$ cat src/rtl/scanport_pkg.sv
// scanport_pkg: pin drive-mode codes, IEEE 1149.1 TAP state encoding, cfg_data
// field positions and the pad/TAP helper functions shared by the scanport bank.
package scanport_pkg;

    typedef enum logic [2:0] {
        MODE_HIZ   = 3'b000,
        MODE_OD    = 3'b001,
        MODE_OS    = 3'b010,
        MODE_HIZ_3 = 3'b011,
        MODE_LOW   = 3'b100,
        MODE_HIGH  = 3'b101,
        MODE_PP    = 3'b110,
        MODE_HIZ_7 = 3'b111
    } pin_mode_e;

    // Bit layout matches cfg_data[5:0]: mode_a = TCK/TDO, mode_b = TMS/TRST.
    typedef struct packed {
        pin_mode_e mode_b;
        pin_mode_e mode_a;
    } pin_pair_t;

    typedef struct packed {
        logic val;
        logic oe;
    } pad_t;

    typedef enum logic [3:0] {
        TAP_EXIT2_DR   = 4'h0,
        TAP_EXIT1_DR   = 4'h1,
        TAP_SHIFT_DR   = 4'h2,
        TAP_PAUSE_DR   = 4'h3,
        TAP_SELECT_IR  = 4'h4,
        TAP_UPDATE_DR  = 4'h5,
        TAP_CAPTURE_DR = 4'h6,
        TAP_SELECT_DR  = 4'h7,
        TAP_EXIT2_IR   = 4'h8,
        TAP_EXIT1_IR   = 4'h9,
        TAP_SHIFT_IR   = 4'hA,
        TAP_PAUSE_IR   = 4'hB,
        TAP_RTI        = 4'hC,
        TAP_UPDATE_IR  = 4'hD,
        TAP_CAPTURE_IR = 4'hE,
        TAP_TLR        = 4'hF
    } tap_state_e;

    localparam int CFG_PAIR_W    = 6;
    localparam int CFG_SPARE_BIT = 6;
    localparam int CFG_IMM_BIT   = 7;

    function automatic pad_t pin_drive(input pin_mode_e mode, input logic in_val);
        pad_t pad;
        pad = '{val: 1'b0, oe: 1'b0};
        case (mode)
            MODE_OD:   pad.oe = ~in_val;
            MODE_OS:   pad = '{val: 1'b1, oe: in_val};
            MODE_LOW:  pad.oe = 1'b1;
            MODE_HIGH: pad = '{val: 1'b1, oe: 1'b1};
            MODE_PP:   pad = '{val: in_val, oe: 1'b1};
            default:   pad = '{val: 1'b0, oe: 1'b0};
        endcase
        return pad;
    endfunction

    // Level seen on the pad net; an undriven pin is pulled high.
    function automatic logic pad_level(input pad_t pad);
        return pad.oe ? pad.val : 1'b1;
    endfunction

    function automatic tap_state_e tap_next(input tap_state_e s, input logic tms);
        case (s)
            TAP_TLR:        return tms ? TAP_TLR        : TAP_RTI;
            TAP_RTI:        return tms ? TAP_SELECT_DR  : TAP_RTI;
            TAP_SELECT_DR:  return tms ? TAP_SELECT_IR  : TAP_CAPTURE_DR;
            TAP_CAPTURE_DR: return tms ? TAP_EXIT1_DR   : TAP_SHIFT_DR;
            TAP_SHIFT_DR:   return tms ? TAP_EXIT1_DR   : TAP_SHIFT_DR;
            TAP_EXIT1_DR:   return tms ? TAP_UPDATE_DR  : TAP_PAUSE_DR;
            TAP_PAUSE_DR:   return tms ? TAP_EXIT2_DR   : TAP_PAUSE_DR;
            TAP_EXIT2_DR:   return tms ? TAP_UPDATE_DR  : TAP_SHIFT_DR;
            TAP_UPDATE_DR:  return tms ? TAP_SELECT_DR  : TAP_RTI;
            TAP_SELECT_IR:  return tms ? TAP_TLR        : TAP_CAPTURE_IR;
            TAP_CAPTURE_IR: return tms ? TAP_EXIT1_IR   : TAP_SHIFT_IR;
            TAP_SHIFT_IR:   return tms ? TAP_EXIT1_IR   : TAP_SHIFT_IR;
            TAP_EXIT1_IR:   return tms ? TAP_UPDATE_IR  : TAP_PAUSE_IR;
            TAP_PAUSE_IR:   return tms ? TAP_EXIT2_IR   : TAP_PAUSE_IR;
            TAP_EXIT2_IR:   return tms ? TAP_UPDATE_IR  : TAP_SHIFT_IR;
            TAP_UPDATE_IR:  return tms ? TAP_SELECT_DR  : TAP_RTI;
            default:        return TAP_TLR;
        endcase
    endfunction

endpackage

$ cat src/rtl/scanport_driver_bank_tap_monitor.sv
// tap_monitor: clk-domain observer of one scanport (synchronisers, TCK edge detect,
// TAP FSM, idle timer). Edge counter built only with SCANPORT_TCK_COUNT_EN defined.
module tap_monitor
    import scanport_pkg::*;
#(
    parameter int SYNC_STAGES  = 2,
    parameter int IDLE_TIMEOUT = 1024
) (
    input  logic        clk,
    input  logic        reset,
    input  logic        tck_in,
    input  logic        tms_in,
    input  logic        trst_n_in,
    input  logic        cnt_clr,
    output tap_state_e  tap_state,
    output logic        port_idle,
    output logic [15:0] tck_count
);

    localparam int IDLE_W = $clog2(IDLE_TIMEOUT + 1);
    localparam logic [IDLE_W-1:0] IDLE_MAX = IDLE_W'(IDLE_TIMEOUT);

    // Each stage holds {tck, tms, trst_n}; all three travel together so TMS
    // is aligned with the TCK edge it qualifies.
    logic [2:0]        sync_q [SYNC_STAGES];
    logic [2:0]        sync_d [SYNC_STAGES];
    logic              tck_prev_q, tck_prev_d;
    tap_state_e        state_q, state_d;
    logic [IDLE_W-1:0] idle_cnt_q, idle_cnt_d;
    logic              tck_s, tms_s, trst_n_s, tck_rise;

    assign {tck_s, tms_s, trst_n_s} = sync_q[SYNC_STAGES-1];
    assign tck_rise = tck_s & ~tck_prev_q;

    // NOTE: every variable gets its default before any branch so no latch is inferred.
    always_comb begin
        sync_d[0] = {tck_in, tms_in, trst_n_in};
        for (int i = 1; i < SYNC_STAGES; i++) begin
            sync_d[i] = sync_q[i-1];
        end
        tck_prev_d = tck_s;

        state_d = state_q;
        if (!trst_n_s) begin
            state_d = TAP_TLR;
        end else if (tck_rise) begin
            state_d = tap_next(state_q, tms_s);
        end

        idle_cnt_d = idle_cnt_q;
        if (tck_rise) begin
            idle_cnt_d = '0;
        end else if (idle_cnt_q != IDLE_MAX) begin
            idle_cnt_d = idle_cnt_q + IDLE_W'(1);
        end
    end

    // NOTE: sequential state uses non-blocking assignments so all flops update together.
    // Synchronisers reset to the undriven-pad level so release never fakes a TCK edge.
    always_ff @(posedge clk or posedge reset) begin
        if (reset) begin
            for (int i = 0; i < SYNC_STAGES; i++) begin
                sync_q[i] <= '1;
            end
            tck_prev_q <= 1'b1;
            state_q    <= TAP_TLR;
            idle_cnt_q <= IDLE_MAX;
        end else begin
            for (int i = 0; i < SYNC_STAGES; i++) begin
                sync_q[i] <= sync_d[i];
            end
            tck_prev_q <= tck_prev_d;
            state_q    <= state_d;
            idle_cnt_q <= idle_cnt_d;
        end
    end

    assign tap_state = state_q;
    assign port_idle = (idle_cnt_q == IDLE_MAX);

`ifdef SCANPORT_TCK_COUNT_EN
    logic [15:0] edge_cnt_q, edge_cnt_d;

    always_comb begin
        edge_cnt_d = edge_cnt_q;
        if (cnt_clr) begin
            edge_cnt_d = '0;
        end else if (tck_rise) begin
            edge_cnt_d = edge_cnt_q + 16'd1;
        end
    end

    always_ff @(posedge clk or posedge reset) begin
        if (reset) begin
            edge_cnt_q <= '0;
        end else begin
            edge_cnt_q <= edge_cnt_d;
        end
    end

    assign tck_count = edge_cnt_q;
`else
    logic unused_cnt_clr;
    assign unused_cnt_clr = cnt_clr;
    assign tck_count      = '0;
`endif

endmodule

$ cat src/rtl/scanport_driver_bank.sv
// scanport_driver_bank: NUM_PORTS JTAG pad drivers with deferred (glitch-safe) mode
// changes and per-port TAP monitors. Optional TCK edge counters: SCANPORT_TCK_COUNT_EN.
module scanport_driver_bank
    import scanport_pkg::*;
#(
    parameter int NUM_PORTS    = 2,
    parameter int SYNC_STAGES  = 2,
    parameter int IDLE_TIMEOUT = 1024,
    localparam int PORT_W      = (NUM_PORTS > 1) ? $clog2(NUM_PORTS) : 1
) (
    input  logic                   clk,
    input  logic                   reset,
    input  logic                   cfg_wr,
    input  logic [PORT_W-1:0]      cfg_port,
    input  logic                   cfg_sel,
    input  logic [7:0]             cfg_data,
    output logic                   cfg_ack,
    input  logic [NUM_PORTS-1:0]   tck_fpga,
    input  logic [NUM_PORTS-1:0]   tms_fpga,
    input  logic [NUM_PORTS-1:0]   tdo_fpga,
    input  logic [NUM_PORTS-1:0]   trst_fpga,
    output logic [NUM_PORTS-1:0]   sp_tck,
    output logic [NUM_PORTS-1:0]   sp_tms,
    output logic [NUM_PORTS-1:0]   sp_tdo,
    output logic [NUM_PORTS-1:0]   sp_trst_n,
    output logic [NUM_PORTS-1:0]   sp_tck_oe,
    output logic [NUM_PORTS-1:0]   sp_tms_oe,
    output logic [NUM_PORTS-1:0]   sp_tdo_oe,
    output logic [NUM_PORTS-1:0]   sp_trst_n_oe,
    output logic [4*NUM_PORTS-1:0] tap_state,
    output logic [NUM_PORTS-1:0]   port_idle,
    output logic [16*NUM_PORTS-1:0] tck_count
);

    // Register index 0 = TCK/TMS, 1 = TDO/TRST.
    pin_pair_t  shadow_q  [NUM_PORTS][2];
    pin_pair_t  shadow_d  [NUM_PORTS][2];
    pin_pair_t  active_q  [NUM_PORTS][2];
    pin_pair_t  active_d  [NUM_PORTS][2];
    logic       pending_q [NUM_PORTS][2];
    logic       pending_d [NUM_PORTS][2];
    logic       imm_q     [NUM_PORTS][2];
    logic       imm_d     [NUM_PORTS][2];
    logic       cfg_ack_q, cfg_ack_d;
    logic       port_ok;
    logic [NUM_PORTS-1:0] port_wr;
    logic [NUM_PORTS-1:0] xfer_ok;
    tap_state_e mon_state [NUM_PORTS];

    logic unused_cfg_spare;
    assign unused_cfg_spare = cfg_data[CFG_SPARE_BIT];

    // Transfer first, then a same-cycle write refills the shadow and re-arms pending.
    always_comb begin
        cfg_ack_d = cfg_wr;
        port_ok   = cfg_wr && (32'(cfg_port) < 32'(NUM_PORTS));
        for (int p = 0; p < NUM_PORTS; p++) begin
            port_wr[p] = port_ok && (32'(cfg_port) == 32'(p));
            for (int r = 0; r < 2; r++) begin
                shadow_d[p][r]  = shadow_q[p][r];
                active_d[p][r]  = active_q[p][r];
                pending_d[p][r] = pending_q[p][r];
                imm_d[p][r]     = imm_q[p][r];
                if (pending_q[p][r] && (imm_q[p][r] || xfer_ok[p])) begin
                    active_d[p][r]  = shadow_q[p][r];
                    pending_d[p][r] = 1'b0;
                end
                if (port_wr[p] && (cfg_sel == 1'(r))) begin
                    shadow_d[p][r]  = pin_pair_t'(cfg_data[CFG_PAIR_W-1:0]);
                    pending_d[p][r] = 1'b1;
                    imm_d[p][r]     = cfg_data[CFG_IMM_BIT];
                end
            end
        end
    end

    // NOTE: the register file is reset explicitly so the pads come up hi-z.
    always_ff @(posedge clk or posedge reset) begin
        if (reset) begin
            cfg_ack_q <= 1'b0;
            for (int p = 0; p < NUM_PORTS; p++) begin
                for (int r = 0; r < 2; r++) begin
                    shadow_q[p][r]  <= '0;
                    active_q[p][r]  <= '0;
                    pending_q[p][r] <= 1'b0;
                    imm_q[p][r]     <= 1'b0;
                end
            end
        end else begin
            cfg_ack_q <= cfg_ack_d;
            for (int p = 0; p < NUM_PORTS; p++) begin
                for (int r = 0; r < 2; r++) begin
                    shadow_q[p][r]  <= shadow_d[p][r];
                    active_q[p][r]  <= active_d[p][r];
                    pending_q[p][r] <= pending_d[p][r];
                    imm_q[p][r]     <= imm_d[p][r];
                end
            end
        end
    end

    assign cfg_ack = cfg_ack_q;

    for (genvar p = 0; p < NUM_PORTS; p++) begin : g_port
        pad_t tck_pad, tms_pad, tdo_pad, trst_pad;

        assign tck_pad  = pin_drive(active_q[p][0].mode_a, tck_fpga[p]);
        assign tms_pad  = pin_drive(active_q[p][0].mode_b, tms_fpga[p]);
        assign tdo_pad  = pin_drive(active_q[p][1].mode_a, tdo_fpga[p]);
        assign trst_pad = pin_drive(active_q[p][1].mode_b, trst_fpga[p]);

        assign sp_tck[p]       = tck_pad.val;
        assign sp_tck_oe[p]    = tck_pad.oe;
        assign sp_tms[p]       = tms_pad.val;
        assign sp_tms_oe[p]    = tms_pad.oe;
        assign sp_tdo[p]       = tdo_pad.val;
        assign sp_tdo_oe[p]    = tdo_pad.oe;
        assign sp_trst_n[p]    = trst_pad.val;
        assign sp_trst_n_oe[p] = trst_pad.oe;

        // Mode changes are safe only where a glitch cannot move the target TAP.
        assign xfer_ok[p] = port_idle[p] || (mon_state[p] == TAP_TLR)
                                         || (mon_state[p] == TAP_RTI);

        tap_monitor #(
            .SYNC_STAGES  (SYNC_STAGES),
            .IDLE_TIMEOUT (IDLE_TIMEOUT)
        ) u_tap_monitor (
            .clk       (clk),
            .reset     (reset),
            .tck_in    (pad_level(tck_pad)),
            .tms_in    (pad_level(tms_pad)),
            .trst_n_in (pad_level(trst_pad)),
            .cnt_clr   (port_wr[p]),
            .tap_state (mon_state[p]),
            .port_idle (port_idle[p]),
            .tck_count (tck_count[16*p +: 16])
        );

        assign tap_state[4*p +: 4] = mon_state[p];
    end

endmodule

$ cat config.mk
export PLATFORM = asap7
export DESIGN_NAME = scanport_driver_bank
export DESIGN_NICKNAME = d
export VERILOG_FILES = /design/src/rtl/scanport_pkg.sv /design/src/rtl/scanport_driver_bank_tap_monitor.sv /design/src/rtl/scanport_driver_bank.sv
export SDC_FILE = /design/constraint.sdc
export NUM_CORES = 1
export LEC_CHECK = 0
export BUFFER_PORTS_ARGS = -buffer_cell BUFx2_ASAP7_75t_R
export CAP_MARGIN = 20
export CELL_PAD_IN_SITES_DETAIL_PLACEMENT = 1
export CELL_PAD_IN_SITES_GLOBAL_PLACEMENT = 1
export CORE_MARGIN = 1
export CORE_UTILIZATION = 43
export CORNER = BC
export CTS_CLUSTER_SIZE = 24
export DETAILED_ROUTE_END_ITERATION = 8
export PLACE_DENSITY_LB_ADDON = 0.08
export REMOVE_ABC_BUFFERS = 1
export SLEW_MARGIN = 20
export SYNTH_ARGS = -nofsm -noshare
export SYNTH_HDL_FRONTEND = slang
export SYNTH_HIERARCHICAL = 1
export SYNTH_MINIMUM_KEEP_SIZE = 0
export SYNTH_SLANG_ARGS = --single-unit
$ cat constraint.sdc
# times in ps, capacitances in fF
create_clock -name clk -period 220 [get_ports clk]
set_clock_uncertainty 20 [all_clocks]
set_input_delay 44 -clock clk [delete_from_list [all_inputs] [get_ports clk]]
set_output_delay 44 -clock clk [all_outputs]
set_load 1 [all_outputs]
==> flow_summary.yaml, run 1 <==
run_status:
  status: "finished with violations"
  violations: "setup timing"
routing:
  initialDrtViolationCount: 136
  drt-total-wl_um: 1578
  first_pass_iters: 3
  ant_nets: 0
  drc_errors: 0
  num_vias: 5487
  wl_per_cell_um: 1.859
  via_per_inst: 6.463
sta:
  min_period_ps: 242.0
  max_freq_ghz: 4.133
  maxSlewViolCount: 0
  worstMarginPinSlew_ps: 91.43
  rsz0062_at_grt: "yes"
  relSlewSlack_pct: 71.43
  fin_crit_sh_pct: 110.0
  fin_hold_ws_ps: 2.465
  fin_ws_ps: -21.97
  setup_viol: 42
  final-hold-violation-count: 0
  tns_ps: -249.2
cts:
  clk_pin_slew_ps: 23
  clkLatencyLatePin_ps: 49
  htreeDepth: 3
  cts_buffer_depth: 2
  numCtsBuffers: 9
  cts-root-buf: "BUFx4"
  tritoncts: "done"
  cts_sinks: 101
finish:
  stdcell_area_um2: 94.45
  syn2layout_area_growth_pct: 22.36
  final_cells: 849
  layout-drive-gt1-share_pct: 37.02
  antenna_cells: 0
  fin_util_pct: 53.52
  nFillCells: 1253
  nets: 767
placement:
  io_buffers: 46
  routabilityCongestion: 0.5621
  place_inst: 775
  detailedPlace.worstSlack_ps: -3.113
  postPlaceCellArea_um2: 87.63
  dp_hpwl_um: 1120
global_route:
  grt.total_usage_pct: 8.148
  grt_max_degree: 58
  grt-ovfl-total: 0
  first_global_vias: 5344
  grt_first_pass_wirelength_um: 2575
power_and_ir_drop:
  total_power_mw: 3.238
  p_leak_nw: 48.01
  powerDensity_mw_per_mm2: 34290
  vdd_drop_max_mv: 6.328
worst_setup_path:
  crit_path_frequent_cell: "BUFx3"
  crit_type: "flip-flop to primary output"
  required_ps: 156
  cp_cell_sequence: "AND4x1 > AND5x1 > BUFx3 > BUFx3"
  cp-start-kind: "flip-flop"
  cpPeakStageDelay_ps: 46
  critical-path-top-delay-family: "simple AND/OR/NAND/NOR gates"
  worstPathMaxFanout: 2
  critPathArrivalTime_ps: 178
  critPathCaptureType: "primary output"
  crit_slowest_cell: "DFFASRHQNx1"
  cp_num_buf_inv: 2
die:
  rows: 49
  core_area_um2: 176.5
  die_area_um2: 237.1
  die_y_um: 15.40
  initial_core_util_pct: 43.74
  die_width_um: 15.40
  ios: 80
synthesis:
  synth_area_um2: 77.19
  syn_inst: 525
  netlist-cell-type-count: 37
  synth-seq-cells: 101
  yosysSeqAreaShare_pct: 49.60
  syn_area_per_cell_um2: 0.1470
  yosys_warnings: 34
run:
  maxCapViolCount: 0
min_path:
  hold_path.class: "input pin to async pin"
==> what timing repair did <==
item,4_1_cts,5_1_grt
setup buffers,37,7
gates resized for setup,26,2
gates cloned,0,0
pin swaps,14,6
hold endpoints to repair,65,0
endpoints found under the setup margin,44,42
hold buffers,14,0
==> Yosys cell counts <==
cell	number	area share, %
AND2x2	16	1.8
AND2x4	3	0.57
AND3x1	24	2.7
AND3x2	2	0.26
AND4x1	2	0.26
AND5x1	2	0.30
AO21x1	33	3.7
AO221x1	6	1.1
AO22x1	6	1.0
AO32x1	4	0.60
AOI21x1	24	3.6
AOI22x1	1	0.19
BUFx2	38	3.6
BUFx3	10	1.1
BUFx6f	2	0.38
DFFASRHQNx1	101	50
INVx1	54	3.1
INVx2	2	0.15
MAJx2	2	0.34
NAND2x1	39	4.4
NAND2x2	1	0.19
NOR2x1	13	1.5
NOR2x2	4	0.76
OA211x2	8	1.2
OA21x2	66	8.7
OAI21x1	15	2.3
OR2x2	4	0.45
OR2x4	2	0.30
OR3x1	11	1.2
OR3x2	2	0.26
OR4x1	11	1.5
OR4x2	2	0.30
TIEHIx1	3	0.17
TIELOx1	2	0.11
XNOR2x1	2	0.45
XOR2x1	2	0.45
XOR2x2	6	1.2
==> cells by family (layout without fill, tap and decap cells) <==
group	after synthesis	count (layout)	share of synthesized area (%)
AOI/OAI and AO/OA	163	163	22.52
and+or+nand+nor	138	138	16.79
buffers and inverters	106	204	8.311
DFF	101	101	49.60
xor gates and xnor gates	10	10	2.153
other	5	133	0.2833
adders and majority gates	2	2	0.3400
==> worst register-to-register path, delay by kind of cell (launching register included) <==
kind	cells	stage delay (ps)
flops	1	46
simple gates	2	55
compound gates	3	69
buf+inv	2	23
==> final cells by class <==
type                       count  area (µm²)  share of cell area, %
clock buffer                  10       1.094                  1.158
tie                          133       5.817                  6.159
timing repair buffer         132       11.05                  11.70
inverter                      56       2.595                  2.748
multi-input combinational    313       32.29                  34.19
sequential                   101       38.29                  40.54
clock inverter                 6      0.4520                 0.4785
tap                           98       2.858                  3.026
==> path summary, 6_finish.rpt <==
kind | start | endpoint | slack (ps) | cells after the start
worst max-delay path | g_port[0].u_tap_monitor/idle_cnt_q[8]$_DFFE_PP0P_ | port_idle[0] | -22 | 4
worst min-delay path | reset | g_port[0].u_tap_monitor/idle_cnt_q[5]$_DFFE_PP0P_ | 2 | 4
worst max register to register | g_port[0].u_tap_monitor/idle_cnt_q[8]$_DFFE_PP0P_ | active_q[13]$_DFFE_PP0P_ | -7 | 7
worst min register to register | g_port[1].u_tap_monitor/sync_d[0]$_DFF_PP1_ | g_port[1].u_tap_monitor/sync_q[0]$_DFF_PP1_ | 11 | 1
max in group asynchronous | reset | g_port[1].u_tap_monitor/sync_d[0]$_DFF_PP1_ | 134 | 4
min in group clk | cfg_wr | cfg_ack$_DFF_PP0_ | 4 | 3
==> layout by cell type (no fill, tap or decap), types with 8 or more instances in the layout <==
cell / Yosys / final
OAI21x1: 15 / 15
OA21x2: 66 / 66
BUFx4: 0 / 9
OR3x1: 11 / 11
INVx2: 2 / 10
BUFx3: 10 / 88
AOI21x1: 24 / 24
DFFASRHQNx1: 101 / 101
TIEHIx1: 3 / 101
AO21x1: 33 / 33
NOR2x1: 13 / 13
OR4x1: 11 / 11
TIELOx1: 2 / 32
INVx1: 54 / 46
OA211x2: 8 / 8
AND2x2: 16 / 16
BUFx2: 38 / 42
AND3x1: 24 / 24
NAND2x1: 39 / 39
==> state kept, by name, indices dropped and copies added (netlist names) <==
signal	flops
active_q	24
cfg_ack	1
g_port.u_tap_monitor/idle_cnt_q	22
g_port.u_tap_monitor/sync_d	6
g_port.u_tap_monitor/sync_q	6
g_port.u_tap_monitor/tap_state	8
g_port.u_tap_monitor/tck_prev_q	2
imm_q	4
pending_q	4
shadow_q	24
==> power breakdown <==
group	total, mW	internal [mW]	leakage (nW)	switching [mW]
sequential	1.18	0.973	12.1	0.205
clock	0.374	0.134	1.15	0.240
combinational	1.69	0.949	34.7	0.737
==> routing by layer <==
metal / global-route usage, % / wire (µm)
M2: 18.03 / 591
M3: 17.36 / 828
M4: 1.793 / 103
M5: 2.457 / 55
M6: 0 / 0
M7: 0 / 0
Power figures use the tool's default switching activity.
==> inputs of run 2 (changes only) <==
ABC_AREA = 1   (was not set)
==> run 2 against run 1 <==
The run still ends with setup timing unresolved. Flip-flop and latch count did not move. Utilization increased by 1.7 points. Synthesized cell count increased by 13%. Critical path type unchanged. Largest cell class unchanged.
==> flow_summary.yaml, run 2 <==
sta:
  tns_ps: -50.92
  final-hold-violation-count: 0
  fin_crit_sh_pct: 103.3
  fin_ws_ps: -7.262
  maxSlewViolCount: 0
  max_freq_ghz: 4.400
  min_period_ps: 227.3
  worstMarginPinSlew_ps: 106.2
  relSlewSlack_pct: 66.81
  setup_viol: 14
  rsz0062_at_grt: "yes"
cts:
  clkLatencyLatePin_ps: 49
  cts-root-buf: "BUFx4"
  numCtsBuffers: 9
  htreeDepth: 3
  clk_pin_slew_ps: 20
  tritoncts: "done"
  cts_sinks: 101
  cts_buffer_depth: 2
finish:
  final_cell_mix: "BUFx3, DFFASRHQNx1, TIEHIx1, INVx1, NAND2x1"
  nets: 872
  antenna_cells: 0
  reg.largest.list: "active_q x24, shadow_q x24, g_port.u_tap_monitor/idle_cnt_q x22"
  syn2layout_area_growth_pct: 25.35
  layout-drive-gt1-share_pct: 31.07
  final_common_cell: "BUFx3"
  final_cells: 953
routing:
  wl_per_cell_um: 1.619
  ant_nets: 0
  m2_length_um: 592
  initialDrtViolationCount: 143
  drc_errors: 0
  drt-total-wl_um: 1543
  via_per_inst: 5.783
  routed-wl-m3_um: 814
  first_pass_iters: 3
  num_vias: 5511
  wl_m4_um: 76
global_route:
  grt_first_pass_wirelength_um: 2522
  grt.total_usage_pct: 7.788
  first_global_vias: 5565
  grt_max_degree: 58
  grt-ovfl-total: 0
power_and_ir_drop:
  vdd_drop_max_mv: 6.750
  swShare_pct: 40.09
  p_int_mw: 2.043
  pwr-share-comb_pct: 56.0
  power_switching_mw: 1.367
  p_leak_nw: 51.07
  total_power_mw: 3.411
  powerDensity_mw_per_mm2: 33200
  seqPwrFrac_pct: 32.7
  p_clk_share_pct: 11.3
worst_setup_path:
  crit_slowest_cell: "DFFASRHQNx1"
  r2r-end: "active_q[14]$_DFFE_PP0P_"
  ff2ff_path_depth: 9
  cp_cell_sequence: "INVx1 > AND4x2 > AND3x4 > BUFx6f"
  rrSetupSlack_ps: 7
  cp-start-kind: "flip-flop"
  required_ps: 156
  critPathCaptureType: "primary output"
  crit_type: "flip-flop to primary output"
  critPathArrivalTime_ps: 163
  r2r_start: "g_port[0].u_tap_monitor/idle_cnt_q[10]$_DFFE_PP1P_"
  worstPathMaxFanout: 2
  cpPeakStageDelay_ps: 45
run_status:
  violations: "setup timing"
  status: "finished with violations"
placement:
  io_buffers: 46
  routabilityCongestion: 0.5678
  dp_hpwl_um: 1122
  place_inst: 856
  detailedPlace.worstSlack_ps: 7.185
synthesis:
  synth_area_um2: 81.97
  syn_inst: 593
  yosys_warnings: 34
  syn_area_per_cell_um2: 0.1382
die:
  ios: 80
  initial_core_util_pct: 44.09
  rows: 50
  core_area_um2: 185.9
  die_y_um: 15.81
  die_area_um2: 249.8
  die_width_um: 15.81
min_path:
  hold_path.class: "input pin to async pin"
run:
  maxCapViolCount: 0
==> run 2: power groups by stage <==
stage | logic (mW) | registers [mW] | clock network, mW
5_1_grt | 2.00 | 1.13 | 0.413
4_1_cts | 1.77 | 1.12 | 0.394
2_1_floorplan | 1.14 | 1.17 | 0
3_3_place_gp | 1.47 | 1.14 | 0
6_report | 1.91 | 1.12 | 0.386
3_5_place_dp | 1.49 | 1.15 | 0
==> run 2: cell type report <==
cell class	instances	area (µm²)
clock buffers	12	1.502
repair buffers	163	14.14
inverters	104	4.884
well taps	100	2.916
fillers	1406	83.15
flip-flops and latches	101	38.29
clock inverters	1	0.07290
multi-input cells	339	35.12
tie cells	133	5.817
==> run 2: layer usage <==
layer	vias to the layer above	share of wire [%]	track usage, %
M3	174	53	17.02
M1	2209	-	-
M7	-	0	0
M6	0	0	0
M5	0	3.8	2.859
M2	3071	38	16.02
M4	57	4.9	1.956
==> run 2: how the worst max path moves through the flow <==
stage / from / endpoint / slack (ps)
after floorplan: g_port[0].u_tap_monitor/idle_cnt_q[10]$_DFFE_PP1P_ / active_q[14]$_DFFE_PP0P_ / -9
after global placement: g_port[1].u_tap_monitor/idle_cnt_q[10]$_DFFE_PP1P_ / active_q[9]$_DFFE_PP0P_ / 9
after detailed placement: g_port[1].u_tap_monitor/idle_cnt_q[10]$_DFFE_PP1P_ / active_q[11]$_DFFE_PP0P_ / 7
after CTS: g_port[1].u_tap_monitor/idle_cnt_q[10]$_DFFE_PP1P_ / port_idle[1] / -10
after global routing: active_q[5]$_DFFE_PP0P_ / sp_trst_n_oe[1] / -15
final: g_port[1].u_tap_monitor/idle_cnt_q[10]$_DFFE_PP1P_ / port_idle[1] / -7
==> run 2: repair_timing <==
item / 4_1_cts / 5_1_grt
endpoints found under the hold margin: 42 / 0
setup buffers: 49 / 22
gates resized for setup: 30 / 4
setup endpoints to repair: 18 / 38
hold buffers: 11 / 0
pin swaps: 13 / 9
cloned: 0 / 2
==> run 2: critical path, delay by kind of cell, from the launching register on <==
kind | cells | cell delay (ps)
flops | 1 | 45
buf+inv | 2 | 23
simple gates | 2 | 46
==> run 2: through the flow <==
stage / hold slack [ps] / area, µm² / util (%)
3_5_place_dp: 11.36 / 92.99 / 50.02
4_1_cts: 1.362 / 100.4 / 53.99
5_1_grt: 0.8876 / 102.7 / 55.27
2_1_floorplan: 10.83 / 83.60 / -
6_report: 2.458 / 102.7 / 55.27
3_3_place_gp: 11.09 / 92.99 / 50.02
==> inputs of run 3 (changes only) <==
CELL_PAD_IN_SITES_DETAIL_PLACEMENT = not set   (was 1)
CELL_PAD_IN_SITES_GLOBAL_PLACEMENT = not set   (was 1)
CORE_ASPECT_RATIO = 1.4   (was not set)
CORE_UTILIZATION = 53   (was 43)
==> run 3 against run 2 <==
The flow still finishes with violations (setup timing). Non-clock buffer count is 7 lower. Die area is 16% lower. Worst setup slack worse by 3.5 ps. Clock power up 5.7%. Routed wire length is 8.4% lower. Final cell count rose by 0.31%. Worst hold slack better by 0.35 ps. Utilization rose by 11 points. Global-route usage up 0.76 points.
==> flow_summary.yaml, run 3 (synthesis gave the netlist of run 2 again) <==
cts:
  numCtsBuffers: 9
  tritoncts: "done"
  clkLatencyLatePin_ps: 50
  clk_pin_slew_ps: 23
  cts_sinks: 101
  htreeDepth: 3
  cts_buffer_depth: 2
  cts-root-buf: "BUFx4"
routing:
  num_vias: 5463
  initialDrtViolationCount: 112
  drc_errors: 0
  first_pass_iters: 3
  drt-total-wl_um: 1413
  wl_per_cell_um: 1.478
  ant_nets: 0
  via_per_inst: 5.714
finish:
  syn2layout_area_growth_pct: 24.37
  antenna_cells: 0
  stdcell_area_um2: 101.9
  reg.largest.list: "active_q x24, shadow_q x24, g_port.u_tap_monitor/idle_cnt_q x22"
  seq_area_um2: 38.29
  nFillCells: 866
  multi_input_area_um2: 34.83
  nets: 865
  final_common_cell: "BUFx3"
  layout-drive-gt1-share_pct: 30.19
  final_cell_mix: "BUFx3, DFFASRHQNx1, TIEHIx1, INVx1, NAND2x1"
global_route:
  grt_max_degree: 58
  grt_first_pass_wirelength_um: 2340
  first_global_vias: 5347
  grt.total_usage_pct: 8.552
  grt-ovfl-total: 0
power_and_ir_drop:
  vdd_drop_max_mv: 11.89
  powerDensity_mw_per_mm2: 32650
  p_leak_nw: 49.85
worst_setup_path:
  cp_cell_sequence: "INVx1 > AND4x2 > AND3x4 > BUFx6f"
  cp_num_buf_inv: 2
  cp-start-kind: "flip-flop"
  cpPeakStageDelay_ps: 46
  required_ps: 156
  crit_slowest_cell: "DFFASRHQNx1"
  critPathCaptureType: "primary output"
  r2r-end: "active_q[20]$_DFFE_PP0P_"
  r2r_start: "g_port[0].u_tap_monitor/idle_cnt_q[10]$_DFFE_PP1P_"
  ff2ff_path_depth: 9
  critical-path-top-delay-family: "simple AND/OR/NAND/NOR gates"
  rrSetupSlack_ps: 4
  worstPathMaxFanout: 2
  critPathArrivalTime_ps: 167
  crit_type: "flip-flop to primary output"
placement:
  dp_hpwl_um: 1034
  postPlaceCellArea_um2: 93.05
  io_buffers: 46
  routabilityCongestion: 0.5345
sta:
  max_freq_ghz: 4.334
  fin_crit_sh_pct: 104.9
  tns_ps: -75.18
  min_period_ps: 230.7
  final-hold-violation-count: 0
  maxSlewViolCount: 0
  fin_hold_ws_ps: 2.810
  fin_ws_ps: -10.72
  rsz0062_at_grt: "yes"
  worstMarginPinSlew_ps: 93.92
  relSlewSlack_pct: 70.65
  setup_viol: 15
die:
  die_y_um: 16.71
  core_area_um2: 152.7
  rows: 54
  initial_core_util_pct: 53.67
  die_area_um2: 209.1
  ios: 80
  die_width_um: 12.51
min_path:
  hold-path-endpoint: "shadow_q[16]$_DFFE_PP0P_"
  hold_path.class: "input pin to flip-flop"
  min_path_cells: 3
  holdCritStartpoint: "cfg_data[4]"
run_status:
  violations: "setup timing"
  status: "finished with violations"
run:
  maxCapViolCount: 0
[run 3: metrics by stage]
stage                     worst slack [ps]  total power, mW  std cells  utilization (%)
final                               -10.72            3.328        956            66.74
after global routing                -17.76            3.452        956            66.74
after CTS                           -11.64            3.261        939            65.79
after detailed placement             8.766            2.628        862            60.92
after global placement               11.16            2.600        862            60.92
after floorplan                     -8.564            2.310        677                -
[run 3: worst max path at each step]
stage | from | endpoint | slack [ps] | depth (start not counted)
after floorplan | g_port[0].u_tap_monitor/idle_cnt_q[10]$_DFFE_PP1P_ | active_q[14]$_DFFE_PP0P_ | -9 | 7
after global placement | g_port[1].u_tap_monitor/idle_cnt_q[10]$_DFFE_PP1P_ | active_q[11]$_DFFE_PP0P_ | 11 | 7
after detailed placement | g_port[1].u_tap_monitor/idle_cnt_q[10]$_DFFE_PP1P_ | active_q[11]$_DFFE_PP0P_ | 9 | 7
after CTS | g_port[1].u_tap_monitor/idle_cnt_q[10]$_DFFE_PP1P_ | port_idle[1] | -12 | 4
after global routing | g_port[1].u_tap_monitor/idle_cnt_q[10]$_DFFE_PP1P_ | port_idle[1] | -18 | 4
final | g_port[1].u_tap_monitor/idle_cnt_q[10]$_DFFE_PP1P_ | port_idle[1] | -11 | 4
[run 3: power breakdown]
group	total [mW]	internal, mW	switching (mW)
Clock	0.408	0.172	0.236
Combinational	1.81	0.877	0.929
Sequential	1.11	0.921	0.194
[run 3: final cells by class]
cell class,instances,area share [%]
tie,133,5.707
sequential,101,37.56
tap,108,3.089
inverter,104,4.791
clock buffer,11,1.359
timing repair buffer,156,12.97
clock inverter,4,0.3576
multi-input combinational,339,34.17
[run 3: worst min-delay path, delay by kind of cell]
kind                   cells  cell delay, ps
buffers and inverters      2              27
AOI/OAI and AO/OA          1              16
[run 3: repair_timing]
item                                   in CTS  in global routing
gates resized for setup                    28                  0
hold buffers                               19                  2
endpoints found under the hold margin      61                  2
cloned                                      0                  0
setup endpoints to repair                  18                 32
setup buffers                              43                 15
pin swaps                                  11                 20
[run 3: per-layer routing]
metal / routed length (µm) / global-route usage, %
M5: 51 / 2.943
M2: 467 / 16.80
M3: 799 / 19.24
M4: 94 / 2.444
M6: 0 / 0
M7: 0 / 0
